### config.mk
export PLATFORM = asap7
export DESIGN_NAME = shift_reg_ctrl_flat
export DESIGN_NICKNAME = d
export VERILOG_FILES = /design/src/rtl/shift_reg_ctrl_pkg.sv /design/src/rtl/shift_reg_ctrl_if.sv /design/src/rtl/shift_reg_core.sv /design/src/rtl/shift_reg_ctrl.sv /design/src/flat_wrapper.sv
export SDC_FILE = /design/constraint.sdc
export NUM_CORES = 1
export LEC_CHECK = 0
export BUFFER_PORTS_ARGS = -buffer_cell BUFx2_ASAP7_75t_R
export CORE_MARGIN = 1
export CORE_UTILIZATION = 52
export CORNER = TC
export CTS_CLUSTER_SIZE = 28
export DETAILED_ROUTE_END_ITERATION = 16
export PLACE_DENSITY_LB_ADDON = 0.3
export SLEW_MARGIN = 10
export SYNTH_ARGS = -nofsm -noshare
export SYNTH_HDL_FRONTEND = slang
export SYNTH_SLANG_ARGS = --single-unit
### constraint.sdc
# times in ps, capacitances in fF
create_clock -name clock -period 215 [get_ports clock]
set_input_delay 32.25 -clock clock [delete_from_list [all_inputs] [get_ports clock]]
set_output_delay 32.25 -clock clock [all_outputs]
set_load 2 [all_outputs]
### src/rtl/shift_reg_ctrl_pkg.sv
// Shared definitions for the serial shift-register sequencer.
//   state_e    : FSM state encodings (IDLE=0, SHIFT=1, GAP=2)
//   gap_cnt_w  : width of the inter-word gap counter for a given gap length
package shift_reg_ctrl_pkg;

  typedef enum logic [1:0] {
    IDLE  = 2'd0,
    SHIFT = 2'd1,
    GAP   = 2'd2
  } state_e;

  // Gap counter holds GAP_CYCLES-1 down to 0; keep at least one bit.
  function automatic int unsigned gap_cnt_w(input int unsigned gap_cycles);
    return (gap_cycles < 2) ? 1 : $clog2(gap_cycles);
  endfunction

endpackage : shift_reg_ctrl_pkg

### src/rtl/shift_reg_ctrl_if.sv
// Word-level valid/ready handshake between a producer and the sequencer.
//   in_valid : producer has a word on in_data
//   in_data  : parallel word, WIDTH bits
//   in_ready : sequencer accepts in_data this cycle
// Modports: master = producer side, slave = sequencer side.
interface shift_reg_ctrl_if #(
  parameter int unsigned WIDTH = 8
);

  logic             in_valid;
  logic [WIDTH-1:0] in_data;
  logic             in_ready;

  modport master (
    output in_valid,
    output in_data,
    input  in_ready
  );

  modport slave (
    input  in_valid,
    input  in_data,
    output in_ready
  );

endinterface : shift_reg_ctrl_if

### src/rtl/shift_reg_core.sv
// WIDTH-bit parallel-load shift register with a single serial tap.
//   clock, reset_n : clock and async active-low clear
//   load           : capture din (takes priority over shift_en)
//   shift_en       : move one position toward the serial tap
//   din            : parallel word
//   ser_out        : current serial bit (MSB when MSB_FIRST != 0, else LSB)
module shift_reg_core #(
  parameter int unsigned WIDTH     = 8,
  parameter int unsigned MSB_FIRST = 1
) (
  input  logic             clock,
  input  logic             reset_n,
  input  logic             load,
  input  logic             shift_en,
  input  logic [WIDTH-1:0] din,
  output logic             ser_out
);

  logic [WIDTH-1:0] sreg;
  logic [WIDTH-1:0] shifted;

  // Direction is fixed at elaboration; vacated positions fill with zero.
  if (MSB_FIRST != 0) begin : g_msb_first
    assign shifted = {sreg[WIDTH-2:0], 1'b0};
    assign ser_out = sreg[WIDTH-1];
  end else begin : g_lsb_first
    assign shifted = {1'b0, sreg[WIDTH-1:1]};
    assign ser_out = sreg[0];
  end

  // Storage register.
  always_ff @(posedge clock or negedge reset_n) begin
    if (!reset_n) begin
      sreg <= '0;
    end else if (load) begin
      sreg <= din;
    end else if (shift_en) begin
      sreg <= shifted;
    end
  end

endmodule : shift_reg_core

### src/rtl/shift_reg_ctrl.sv
// Sequencer for a bit-serial datapath: accepts words over a valid/ready handshake,
// shifts them out one bit per clock and optionally forces idle gaps between words.
//   clock, reset_n : clock and async active-low reset
//   enable         : permits acceptance of new words
//   in_if          : word handshake (slave side; in_ready is combinational)
//   ser_out        : current serial bit
//   ser_valid      : ser_out carries a valid bit
//   bit_cnt        : bits remaining after the current one (WIDTH-1 .. 0)
//   busy           : FSM not in IDLE
//   done           : one-cycle pulse in the cycle after a word's last bit
module shift_reg_ctrl
  import shift_reg_ctrl_pkg::*;
#(
  parameter int unsigned WIDTH      = 8,
  parameter int unsigned GAP_CYCLES = 0,
  parameter int unsigned MSB_FIRST  = 1
) (
  input  logic                     clock,
  input  logic                     reset_n,
  input  logic                     enable,
  shift_reg_ctrl_if.slave          in_if,
  output logic                     ser_out,
  output logic                     ser_valid,
  output logic [$clog2(WIDTH)-1:0] bit_cnt,
  output logic                     busy,
  output logic                     done
);

  localparam int unsigned CNT_W = $clog2(WIDTH);
  localparam int unsigned GAP_W = gap_cnt_w(GAP_CYCLES);
  localparam bit          CHAIN = (GAP_CYCLES == 0);

  state_e             state;
  state_e             state_nxt;
  logic [CNT_W-1:0]   cnt_nxt;
  logic [GAP_W-1:0]   gap_cnt;
  logic [GAP_W-1:0]   gap_nxt;
  logic               done_nxt;
  logic               load;
  logic               shift_en;
  logic               last_bit;
  logic               ready_c;
  logic               accept;

  assign last_bit = (state == SHIFT) && (bit_cnt == '0);

  // Ready in IDLE, or in the last bit cycle when words may be chained.
  assign ready_c = reset_n && enable &&
                   ((state == IDLE) || (CHAIN && last_bit));
  assign in_if.in_ready = ready_c;
  assign accept         = in_if.in_valid && ready_c;

  // State register.
  always_ff @(posedge clock or negedge reset_n) begin
    if (!reset_n) begin
      state <= IDLE;
    end else begin
      state <= state_nxt;
    end
  end

  // Next-state, counter and datapath control.
  always_comb begin
    state_nxt = state;
    cnt_nxt   = bit_cnt;
    gap_nxt   = gap_cnt;
    done_nxt  = 1'b0;
    load      = 1'b0;
    shift_en  = 1'b0;

    case (state)
      IDLE: begin
        if (accept) begin
          load      = 1'b1;
          cnt_nxt   = CNT_W'(WIDTH - 1);
          state_nxt = SHIFT;
        end
      end

      SHIFT: begin
        if (bit_cnt == '0) begin
          done_nxt = 1'b1;
          if (accept) begin
            // Reload in place: next word's first bit follows with no bubble.
            load    = 1'b1;
            cnt_nxt = CNT_W'(WIDTH - 1);
          end else begin
            shift_en = 1'b1;
            if (CHAIN) begin
              state_nxt = IDLE;
            end else begin
              gap_nxt   = GAP_W'(GAP_CYCLES - 1);
              state_nxt = GAP;
            end
          end
        end else begin
          shift_en = 1'b1;
          cnt_nxt  = bit_cnt - CNT_W'(1);
        end
      end

      GAP: begin
        if (gap_cnt == '0) begin
          state_nxt = IDLE;
        end else begin
          gap_nxt = gap_cnt - GAP_W'(1);
        end
      end

      default: begin
        state_nxt = IDLE;
      end
    endcase
  end

  // Registered status outputs and counters, derived from the next state.
  always_ff @(posedge clock or negedge reset_n) begin
    if (!reset_n) begin
      bit_cnt   <= '0;
      gap_cnt   <= '0;
      done      <= 1'b0;
      ser_valid <= 1'b0;
      busy      <= 1'b0;
    end else begin
      bit_cnt   <= cnt_nxt;
      gap_cnt   <= gap_nxt;
      done      <= done_nxt;
      ser_valid <= (state_nxt == SHIFT);
      busy      <= (state_nxt != IDLE);
    end
  end

  shift_reg_core #(
    .WIDTH     (WIDTH),
    .MSB_FIRST (MSB_FIRST)
  ) u_core (
    .clock    (clock),
    .reset_n  (reset_n),
    .load     (load),
    .shift_en (shift_en),
    .din      (in_if.in_data),
    .ser_out  (ser_out)
  );

endmodule : shift_reg_ctrl

### src/flat_wrapper.sv
// flat-port wrapper written by rule: the top's interface ports become plain ports
module shift_reg_ctrl_flat import shift_reg_ctrl_pkg::*;
#(
  parameter int unsigned WIDTH      = 8,
  parameter int unsigned GAP_CYCLES = 0,
  parameter int unsigned MSB_FIRST  = 1
)
  (clock, reset_n, enable, ser_out, ser_valid, bit_cnt, busy, done, in_if_in_valid, in_if_in_data, in_if_in_ready);
  shift_reg_ctrl_if #(.WIDTH(WIDTH)) in_if_i ();
  input  logic clock;
  input  logic reset_n;
  input  logic enable;
  output logic ser_out;
  output logic ser_valid;
  output logic [$clog2(WIDTH)-1:0] bit_cnt;
  output logic busy;
  output logic done;
  input wire logic [$bits(in_if_i.in_valid)-1:0] in_if_in_valid;
  input wire logic [$bits(in_if_i.in_data)-1:0] in_if_in_data;
  output wire logic [$bits(in_if_i.in_ready)-1:0] in_if_in_ready;
  assign in_if_i.in_valid = in_if_in_valid;
  assign in_if_i.in_data = in_if_in_data;
  assign in_if_in_ready = in_if_i.in_ready;
  shift_reg_ctrl #(.WIDTH(WIDTH), .GAP_CYCLES(GAP_CYCLES), .MSB_FIRST(MSB_FIRST)) u_core (.clock(clock), .reset_n(reset_n), .enable(enable), .in_if(in_if_i), .ser_out(ser_out), .ser_valid(ser_valid), .bit_cnt(bit_cnt), .busy(busy), .done(done));
endmodule
==> summary.txt, run 1 <==
Status
  – Status: complete, but fails checks
  – Failing checks: setup timing

Placement
  – Dpl hpwl: 145 um
  – Placed Cells: 133
  – RePlAce Congestion: 0.492
  – PortBufs: 19

Hold path
  – Worst Hold Class: primary input to async pin

Power
  – P_int: 0.000264 W
  – Pwr Total: 0.000428 W
  – Clock Power Share: 10.1%
  – Combinational Power Share: 56.1%
  – Power Dens Cells: 30900 nW/um2
  – P_leak: 9.25 nW
  – Switch Pwr: 0.000164 W
  – Switching Share: 38.3%
  – Seq pwr share: 33.8%
  – Worst-case vdd ir drop: 0.00991 V

Drt
  – Drt wl/cell: 1.40 um
  – M3 WL: 98 um
  – M4 routed WL: 19 um
  – Post-route ant nets: 0
  – Vias: 755
  – Total Routed Length: 196 um
  – Drt drc: 0
  – Post-route M2 wirelength: 65 um
  – Initial DRC count: 9
  – Pre-Repair DR Iteration Count: 2
  – Via density: 5.39

Yosys
  – Yosys top cell area share: 46.1%
  – Count of different cell masters after synthesis: 21
  – Mapped cell area: 10.7 um2
  – Post-Synthesis Cells: 71
  – Area leader, netlist: DFFASRHQNx1
  – Synth area leaders: DFFASRHQNx1 (46%), AOI21x1 (8.7%), AND3x1 (8.2%), AO21x2 (6.7%), AND2x2 (5.7%)
  – Sequential fraction of the synthesis area: 46.1%
  – Yosys warning count: 1
  – Syn avg cell area: 0.151 um2
  – Synthesized flop and latch total: 13

Timing
  – Final Hold Vio Count: 0
  – Maximum operating frequency: 4520 MHz
  – Max Slew Vio Count: 0
  – Slack of the critical path: -6.32 ps
  – Setup clock skew after layout: 2.47 ps
  – Worst Max-Slew Pin Slew: 91.1 ps
  – Slew HR: 71.5%
  – Period Utilization, post-route: 103%
  – Final setup viols: 1
  – RSZ-0062 raised after global routing: yes
  – Final Critical Period: 221 ps

Die
  – Chip height: 6.53 um
  – Die Wd: 6.53 um
  – Core ar.: 19.4 um2
  – Area of the die: 42.7 um2
  – I/O Pins: 20
  – Site Rows: 16
  – Initial core utilization: 55.2%

CTS
  – Clk slew on worst S/H paths: 25 ps
  – H-tree depth: 1
  – CTS Buf Count: 3
  – # clock sinks: 13
  – TritonCTS clock tree: built
  – CTS Buffer Depth: 2
  – Cts hold-fix bufs: 0
  – Clk Latency, worst-skew pair: 42 ps
  – Root buffer cell: BUFx2

Setup path
  – R2R Path Start: u_core.state[0]
  – Worst Path Required: 183 ps
  – RR Endpoint: u_core.u_core.sreg[5]
  – Reg2Reg Depth: 4
  – Worst path slowest cell: DFFASRHQNx1
  – Startpoint Class: flip-flop
  – CP max stage delay: 67 ps
  – CP endpoint kind: output pin
  – Critical path peak fanout: 3
  – WS Path Type: flip-flop to output pin
  – CP top delay family: flip-flops
  – Crit path capture: in_if_in_ready
  – Worst reg-to-reg setup slack: 11 ps
  – Worst-path cell chain: AO31x2, AND3x1, BUFx3
  – Crit path DAT: 189 ps
  – Worst path bufs/invs: 1
  – Crit. path cell count: 3
  – Crit path from: u_core.state[0]

Layout
  – Share of layout cells above drive strength 1: 47.2%
  – Final Non-Filler Cells: 140
  – Diode count: 0
  – Fin nets: 121
  – Commonest non-fill, non-tap cell in the layout: BUFx2
  – Area grow syn2layout: 29.7%
  – Most frequent cells in the layout: BUFx2 (20), DFFASRHQNx1 (13), TIEHIx1 (13)
  – Final Util: 71.6%

Global route
  – All-Layer GR Usage: 6.41%
  – Pin count of the biggest net entering global routing: 15
  – Gr ovfl total: 0
  – Vias in the first global route: 799
  – First-pass GRT wire length: 330 um

Run
  – Max_cap viols: 0
## worst register-to-register path, stage by stage (launching register included)
cell and delay, ps:
DFFASRHQNx1 69, AO31x2 30, BUFx3 27, NAND2x2 34
AO21x2 28
## per-stage QoR
step                setup slack, ps  setup TNS [ps]  hold slack [ps]  cell area (um2)
finish                        -6.32           -6.32            0.881             13.9
global route                  -12.5           -12.5            0.809             13.9
CTS                           -6.49           -6.49             1.83             13.7
detailed placement             12.7               0             52.0             13.2
global placement               16.3               0             51.5             13.2
floorplan                      21.4               0             11.1             11.2
## flip-flops by register name (all words and copies together) (netlist names)
| signal | cells |
|---|---|
| u_core.bit_cnt | 3 |
| u_core.done | 1 |
| u_core.state | 1 |
| u_core.u_core.sreg | 8 |
## power by group through the flow
stage               Combinational [W]   Clock, W  Sequential [W]
finish                       0.000240  0.0000433        0.000145
global route                 0.000251  0.0000455        0.000147
CTS                          0.000233  0.0000425        0.000145
detailed placement           0.000219          0        0.000147
global placement             0.000216          0        0.000146
floorplan                    0.000195          0        0.000149
## worst min-delay path by stage
stage | startpoint | end | slack (ps) | depth (start not counted)
floorplan | reset_n | u_core.bit_cnt[0] | 11 | 0
global placement | reset_n | u_core.bit_cnt[2] | 52 | 2
detailed placement | reset_n | u_core.bit_cnt[2] | 52 | 2
CTS | reset_n | u_core.bit_cnt[2] | 2 | 2
global route | reset_n | u_core.bit_cnt[2] | 0.8 | 2
finish | reset_n | u_core.bit_cnt[2] | 0.9 | 2
## routing by layer
metal  GRT usage [%]  part of all wire (%)
M7                 0                     0
M2              11.5                    33
M6                 0                     0
M4              2.70                   9.7
M5              4.30                   6.1
M3              13.0                    50
## kinds of logic after synthesis
family / share of synthesized area (%)
other: 0.409
and+or+nand+nor: 19.9
AOI/OAI and AO/OA: 22.9
buffers and inverters: 10.6
DFF: 46.1
## layout make-up
class,count,area [um2]
clock buffers,4,0.292
multi-input cells,44,4.58
fillers,105,5.50
inverters,7,0.379
tie cells,13,0.569
well taps,32,0.933
repair buffers,27,2.19
flip-flops and latches,13,4.93
## synthesized netlist by cell type
cell type,number
OAI21x1,2
OA21x2,1
AND3x1,10
AOI21x1,8
DFFASRHQNx1,13
AO21x2,7
AO221x1,1
AO31x2,1
INVx1,6
INVx3,1
BUFx6f,2
OR3x1,1
AO21x1,1
AND4x2,2
NAND2x2,1
AND2x2,7
TIEHIx1,1
BUFx2,1
NAND2x1,2
BUFx3,2
BUFx12f,1
## repair_timing
action                     CTS  global route
gates resized for setup      4             3
setup endpoints to repair    3             4
setup buffers                2             1
pin swaps                    1             1
Power figures use the tool's default switching activity.
==> inputs of run 2 (changes only) <==
==> constraint.sdc (replaced) <==
# times in ps, capacitances in fF
create_clock -name clock -period 240 [get_ports clock]
set_input_delay 36 -clock clock [delete_from_list [all_inputs] [get_ports clock]]
set_output_delay 36 -clock clock [all_outputs]
set_load 2 [all_outputs]
==> run 2 against run 1 <==
  * Sequential power shrank 11%
  * Combinational power shrank 16%
  * Critical endpoint is now busy
  * Critical path depth is the same
  * Wire length shrank 3.1%
  * Clock-buffer cell count is the same
  * First-iteration DRC count shrank 22%
  * Flip-flop and latch count is the same
  * Clock power shrank 12%
  * Cell count shrank 1.4%
  * The run now ends clean
  * Worst hold slack gained 3.5 ps
==> summary.txt, run 2 (synthesized netlist as in run 1, its figures left out) <==
Timing
  – Worst Max-Slew Pin Slew: 91.1 ps
  – Slew HR: 71.5%
  – Final Hold Vio Count: 0
  – Final Critical Period: 230 ps
  – RSZ-0062 raised after global routing: no
  – Slack of the critical path: 10.5 ps
  – Period Utilization, post-route: 95.6%
  – TNS Setup: 0 ps
  – Maximum operating frequency: 4360 MHz
  – Final setup viols: 0
  – Setup clock skew after layout: 2.85 ps
  – Max Slew Vio Count: 0

Die
  – Area of the die: 42.7 um2
  – Site Rows: 16
  – Chip height: 6.53 um
  – Core ar.: 19.4 um2
  – Die Wd: 6.53 um
  – I/O Pins: 20
  – Initial core utilization: 55.2%

Power
  – Worst-case vdd ir drop: 0.00805 V
  – P_leak: 8.74 nW
  – Power Dens Cells: 27200 nW/um2

Placement
  – Dpl hpwl: 144 um
  – DP Worst Slack: 38.6 ps
  – Placed Area: 13.2 um2
  – RePlAce Congestion: 0.477
  – PortBufs: 19
  – Placed Cells: 133

Drt
  – Post-route ant nets: 0
  – Total Routed Length: 190 um
  – Vias: 766
  – Drt wl/cell: 1.38 um
  – Via density: 5.55
  – Pre-Repair DR Iteration Count: 2
  – Initial DRC count: 7
  – Drt drc: 0

Hold path
  – Worst Hold Class: primary input to async pin

CTS
  – H-tree depth: 1
  – Root buffer cell: BUFx2
  – CTS Buffer Depth: 2
  – CTS Buf Count: 3
  – Clk slew on worst S/H paths: 25 ps
  – TritonCTS clock tree: built
  – # clock sinks: 13
  – Clk Latency, worst-skew pair: 41 ps

Layout
  – Largest reg by FF count: u_core.u_core.sreg
  – Diode count: 0
  – Max reg flops: 8
  – Most frequent cells in the layout: BUFx2 (23), DFFASRHQNx1 (13), TIEHIx1 (13)
  – Register Area: 4.93 um2
  – Final Instance Area: 13.6 um2
  – Share of layout cells above drive strength 1: 46.2%
  – Fillers: 102
  – Multi-input gate area: 4.58 um2
  – Fin nets: 119
  – Commonest non-fill, non-tap cell in the layout: BUFx2
  – Final Non-Filler Cells: 138
  – Area grow syn2layout: 26.9%
  – Top Registers: u_core.u_core.sreg x8, u_core.bit_cnt x3

Setup path
  – Worst path bufs/invs: 3
  – Startpoint Class: flip-flop
  – Worst path slowest cell: DFFASRHQNx1
  – CP endpoint kind: output pin
  – Worst Path Required: 204 ps
  – WS Path Type: flip-flop to output pin
  – CP max stage delay: 65 ps
  – CP top delay family: buffers and inverters
  – Crit path DAT: 194 ps
  – Critical path peak fanout: 14
  – Worst-path cell chain: BUFx3, INVx4, BUFx2

Global route
  – Pin count of the biggest net entering global routing: 15
  – Vias in the first global route: 794
  – Gr ovfl total: 0
  – All-Layer GR Usage: 6.08%
  – First-pass GRT wire length: 324 um

Status
  – Status: finished, final reports clean

Run
  – Max_cap viols: 0
[run 2: worst paths after layout]
check,from,end,slack (ps),cells after the start
worst max register to register,u_core.bit_cnt[0],u_core.u_core.sreg[4],39,4
worst max-delay path,u_core.state[0],busy,10,3
worst min register to register,u_core.u_core.sreg[0],u_core.u_core.sreg[0],71,2
worst min-delay path,reset_n,u_core.bit_cnt[1],4,2
max in group asynchronous,reset_n,u_core.u_core.sreg[1],217,2
min in group clock,in_if_in_data[0],u_core.u_core.sreg[0],9,3
[run 2: per-layer routing]
layer	vias to the layer above	GRT usage, %	wire length (um)
M4	14	2.70	19
M5	0	2.77	11
M3	50	12.5	93
M6	0	0	0
M1	294	-	-
M2	408	11.7	66
M7	-	0	0
[run 2: metrics by stage]
| step | util, % | total power, W | hold slack [ps] |
|---|---|---|---|
| floorplan | - | 0.000307 | 14.8 |
| global placement | 68.0 | 0.000325 | 55.6 |
| detailed placement | 68.0 | 0.000328 | 56.1 |
| CTS | 70.0 | 0.000369 | 5.95 |
| global route | 70.0 | 0.000382 | 5.65 |
| finish | 70.0 | 0.000368 | 4.35 |
[run 2: timing repair]
action / 4_1_cts / 5_1_grt
hold buffers: 0 / 0
endpoints found under the setup margin: 1 / 2
setup buffers: 1 / 0
resized for setup: 0 / 1
gates cloned: 0 / 0
[run 2: layout make-up]
cell class / instances / area share, %
timing repair buffer: 25 / 14.1
tie: 13 / 4.19
multi-input combinational: 44 / 33.8
tap: 32 / 6.88
clock buffer: 4 / 2.15
sequential: 13 / 36.3
inverter: 7 / 2.58
[run 2: power by group]
part	switching, W	total [W]	internal, W
Sequential	0.0000216	0.000129	0.000108
Combinational	0.0000997	0.000201	0.000101
Clock	0.0000211	0.0000381	0.0000169
[run 2: worst reg2reg max path, stage by stage, from the launching register on]
cell and delay (ps):
DFFASRHQNx1 69, AO31x2 27, BUFx3 28, NAND2x2 33, AO21x2 29
==> inputs of run 3 (changes only) <==
--- a/config.mk
+++ b/config.mk
@@ -11,7 +11,7 @@
 export CORNER = TC
 export CTS_CLUSTER_SIZE = 28
 export DETAILED_ROUTE_END_ITERATION = 16
-export PLACE_DENSITY_LB_ADDON = 0.3
+export PLACE_DENSITY = 0.83
 export SLEW_MARGIN = 10
 export SYNTH_ARGS = -nofsm -noshare
 export SYNTH_HDL_FRONTEND = slang
==> run 3 against run 2 <==
  * Global-route usage increased by 0.28 points
  * Clock-buffer cell count unchanged
  * Sequential share of layout area unchanged
  * Critical endpoint unchanged
  * Clock power about the same
==> summary.txt, run 3 (synthesized netlist as in run 1, its figures left out) <==
Timing
  – TNS Setup: 0 ps
  – Worst Max-Slew Pin Slew: 89.9 ps
  – Slew HR: 71.9%
  – Final Hold Vio Count: 0
  – Final setup viols: 0
  – Max Slew Vio Count: 0
  – Setup clock skew after layout: 2.89 ps
  – Final Critical Period: 231 ps
  – Maximum operating frequency: 4320 MHz
  – Period Utilization, post-route: 96.4%
  – RSZ-0062 raised after global routing: no

Placement
  – Placed Area: 13.2 um2
  – RePlAce Congestion: 0.487
  – Placed Cells: 133
  – PortBufs: 19
  – Dpl hpwl: 146 um

Die
  – Site Rows: 16
  – I/O Pins: 20
  – Area of the die: 42.7 um2
  – Die Wd: 6.53 um
  – Chip height: 6.53 um
  – Core ar.: 19.4 um2
  – Initial core utilization: 55.2%

Setup path
  – Crit path DAT: 195 ps
  – Critical path peak fanout: 14
  – Reg2Reg Depth: 4
  – WS Path Type: flip-flop to output pin
  – RR Endpoint: u_core.bit_cnt[1]
  – Worst-path cell chain: BUFx3, INVx4, BUFx2
  – Worst path slowest cell: DFFASRHQNx1
  – Worst reg-to-reg setup slack: 38 ps
  – CP max stage delay: 66 ps
  – R2R Path Start: u_core.state[0]
  – Worst Path Required: 204 ps
  – CP endpoint kind: output pin
  – Startpoint Class: flip-flop

Power
  – Worst-case vdd ir drop: 0.00739 V
  – Power Dens Cells: 27300 nW/um2
  – P_leak: 8.74 nW

CTS
  – Cts hold-fix bufs: 0
  – H-tree depth: 1
  – # clock sinks: 13
  – Clk Latency, worst-skew pair: 42 ps
  – Root buffer cell: BUFx2
  – CTS Buffer Depth: 2
  – CTS Buf Count: 3
  – Clk slew on worst S/H paths: 24 ps
  – TritonCTS clock tree: built

Run
  – Max_cap viols: 0

Drt
  – Drt drc: 0
  – Initial DRC count: 17
  – Pre-Repair DR Iteration Count: 2
  – Via density: 5.62
  – Drt wl/cell: 1.41 um
  – Vias: 775
  – Post-route ant nets: 0
  – Total Routed Length: 195 um

Global route
  – M4 usage: 2.30%
  – Vias in the first global route: 827
  – All-Layer GR Usage: 6.36%
  – GRT busiest layer: M3
  – Gr ovfl total: 0
  – First-pass GRT wire length: 334 um
  – M3 Usage GRT: 12.9%
  – M2 Track Usage GR: 11.8%
  – Pin count of the biggest net entering global routing: 15

Layout
  – Final Instance Area: 13.6 um2
  – Most frequent cells in the layout: BUFx2 (23), DFFASRHQNx1 (13), TIEHIx1 (13)
  – Max reg flops: 8
  – Register Area: 4.93 um2
  – Fin nets: 119
  – Area grow syn2layout: 26.9%
  – Multi-input gate area: 4.58 um2
  – Final Non-Filler Cells: 138
  – Commonest non-fill, non-tap cell in the layout: BUFx2
  – Fillers: 109
  – Largest reg by FF count: u_core.u_core.sreg
  – Share of layout cells above drive strength 1: 46.2%
  – Diode count: 0
  – Top Registers: u_core.u_core.sreg x8, u_core.bit_cnt x3

Hold path
  – Worst Hold Class: primary input to async pin

Status
  – Status: finished, final reports clean
[run 3: cell counts in the layout (fill, tap and decap cells not counted)]
Identical to the previous run, type by type.
[run 3: power breakdown]
group	total, W	leakage, nW	internal, W	switching [W]
sequential	0.000129	2.28	0.000108	0.0000212
combinational	0.000203	6.20	0.000101	0.000101
clock	0.0000380	0.273	0.0000169	0.0000211
[run 3: cell type report]
cell class,count,share of cell area [%]
multi-input combinational,44,33.8
sequential,13,36.3
clock buffer,4,2.15
timing repair buffer,25,14.1
tie,13,4.19
tap,32,6.88
inverter,7,2.58
[run 3: worst max path at each step]
| stage | start | to | slack, ps |
|---|---|---|---|
| finish | u_core.state[0] | busy | 9 |
| global route | u_core.state[0] | ser_valid | 1 |
| CTS | u_core.state[0] | ser_valid | 2 |
| detailed placement | u_core.state[0] | u_core.bit_cnt[1] | 34 |
| global placement | u_core.state[0] | u_core.bit_cnt[1] | 41 |
| floorplan | u_core.bit_cnt[1] | in_if_in_ready | 43 |
[run 3: through the flow]
stage                     setup WS, ps  hold WS (ps)  total power [W]  util, %
final                             8.53          3.86         0.000370     70.0
after global routing              1.21          3.34         0.000383     70.0
after CTS                         2.11          4.35         0.000370     70.0
after detailed placement          34.3          55.2         0.000329     68.0
after global placement            41.3          55.4         0.000325     68.0
after floorplan                   42.6          14.8         0.000307        -
[run 3: per-layer routing]
layer	vias up	wire length, um	share of wire [%]
M1	294	-	-
M2	413	67	34
M3	53	98	50
M4	15	14	7.2
M5	0	14	7.2
M6	0	0	0
M7	-	0	0
[run 3: repair_timing]
| item | 4_1_cts | 5_1_grt |
|---|---|---|
| setup buffers | 1 | 0 |
| endpoints found under the setup margin | 1 | 2 |
| gates resized for setup | 0 | 1 |
[run 3: critical path: cells and delay by family (launching register included)]
family / cells / cell delay [ps]
flops: 1 / 66
buf+inv: 3 / 86
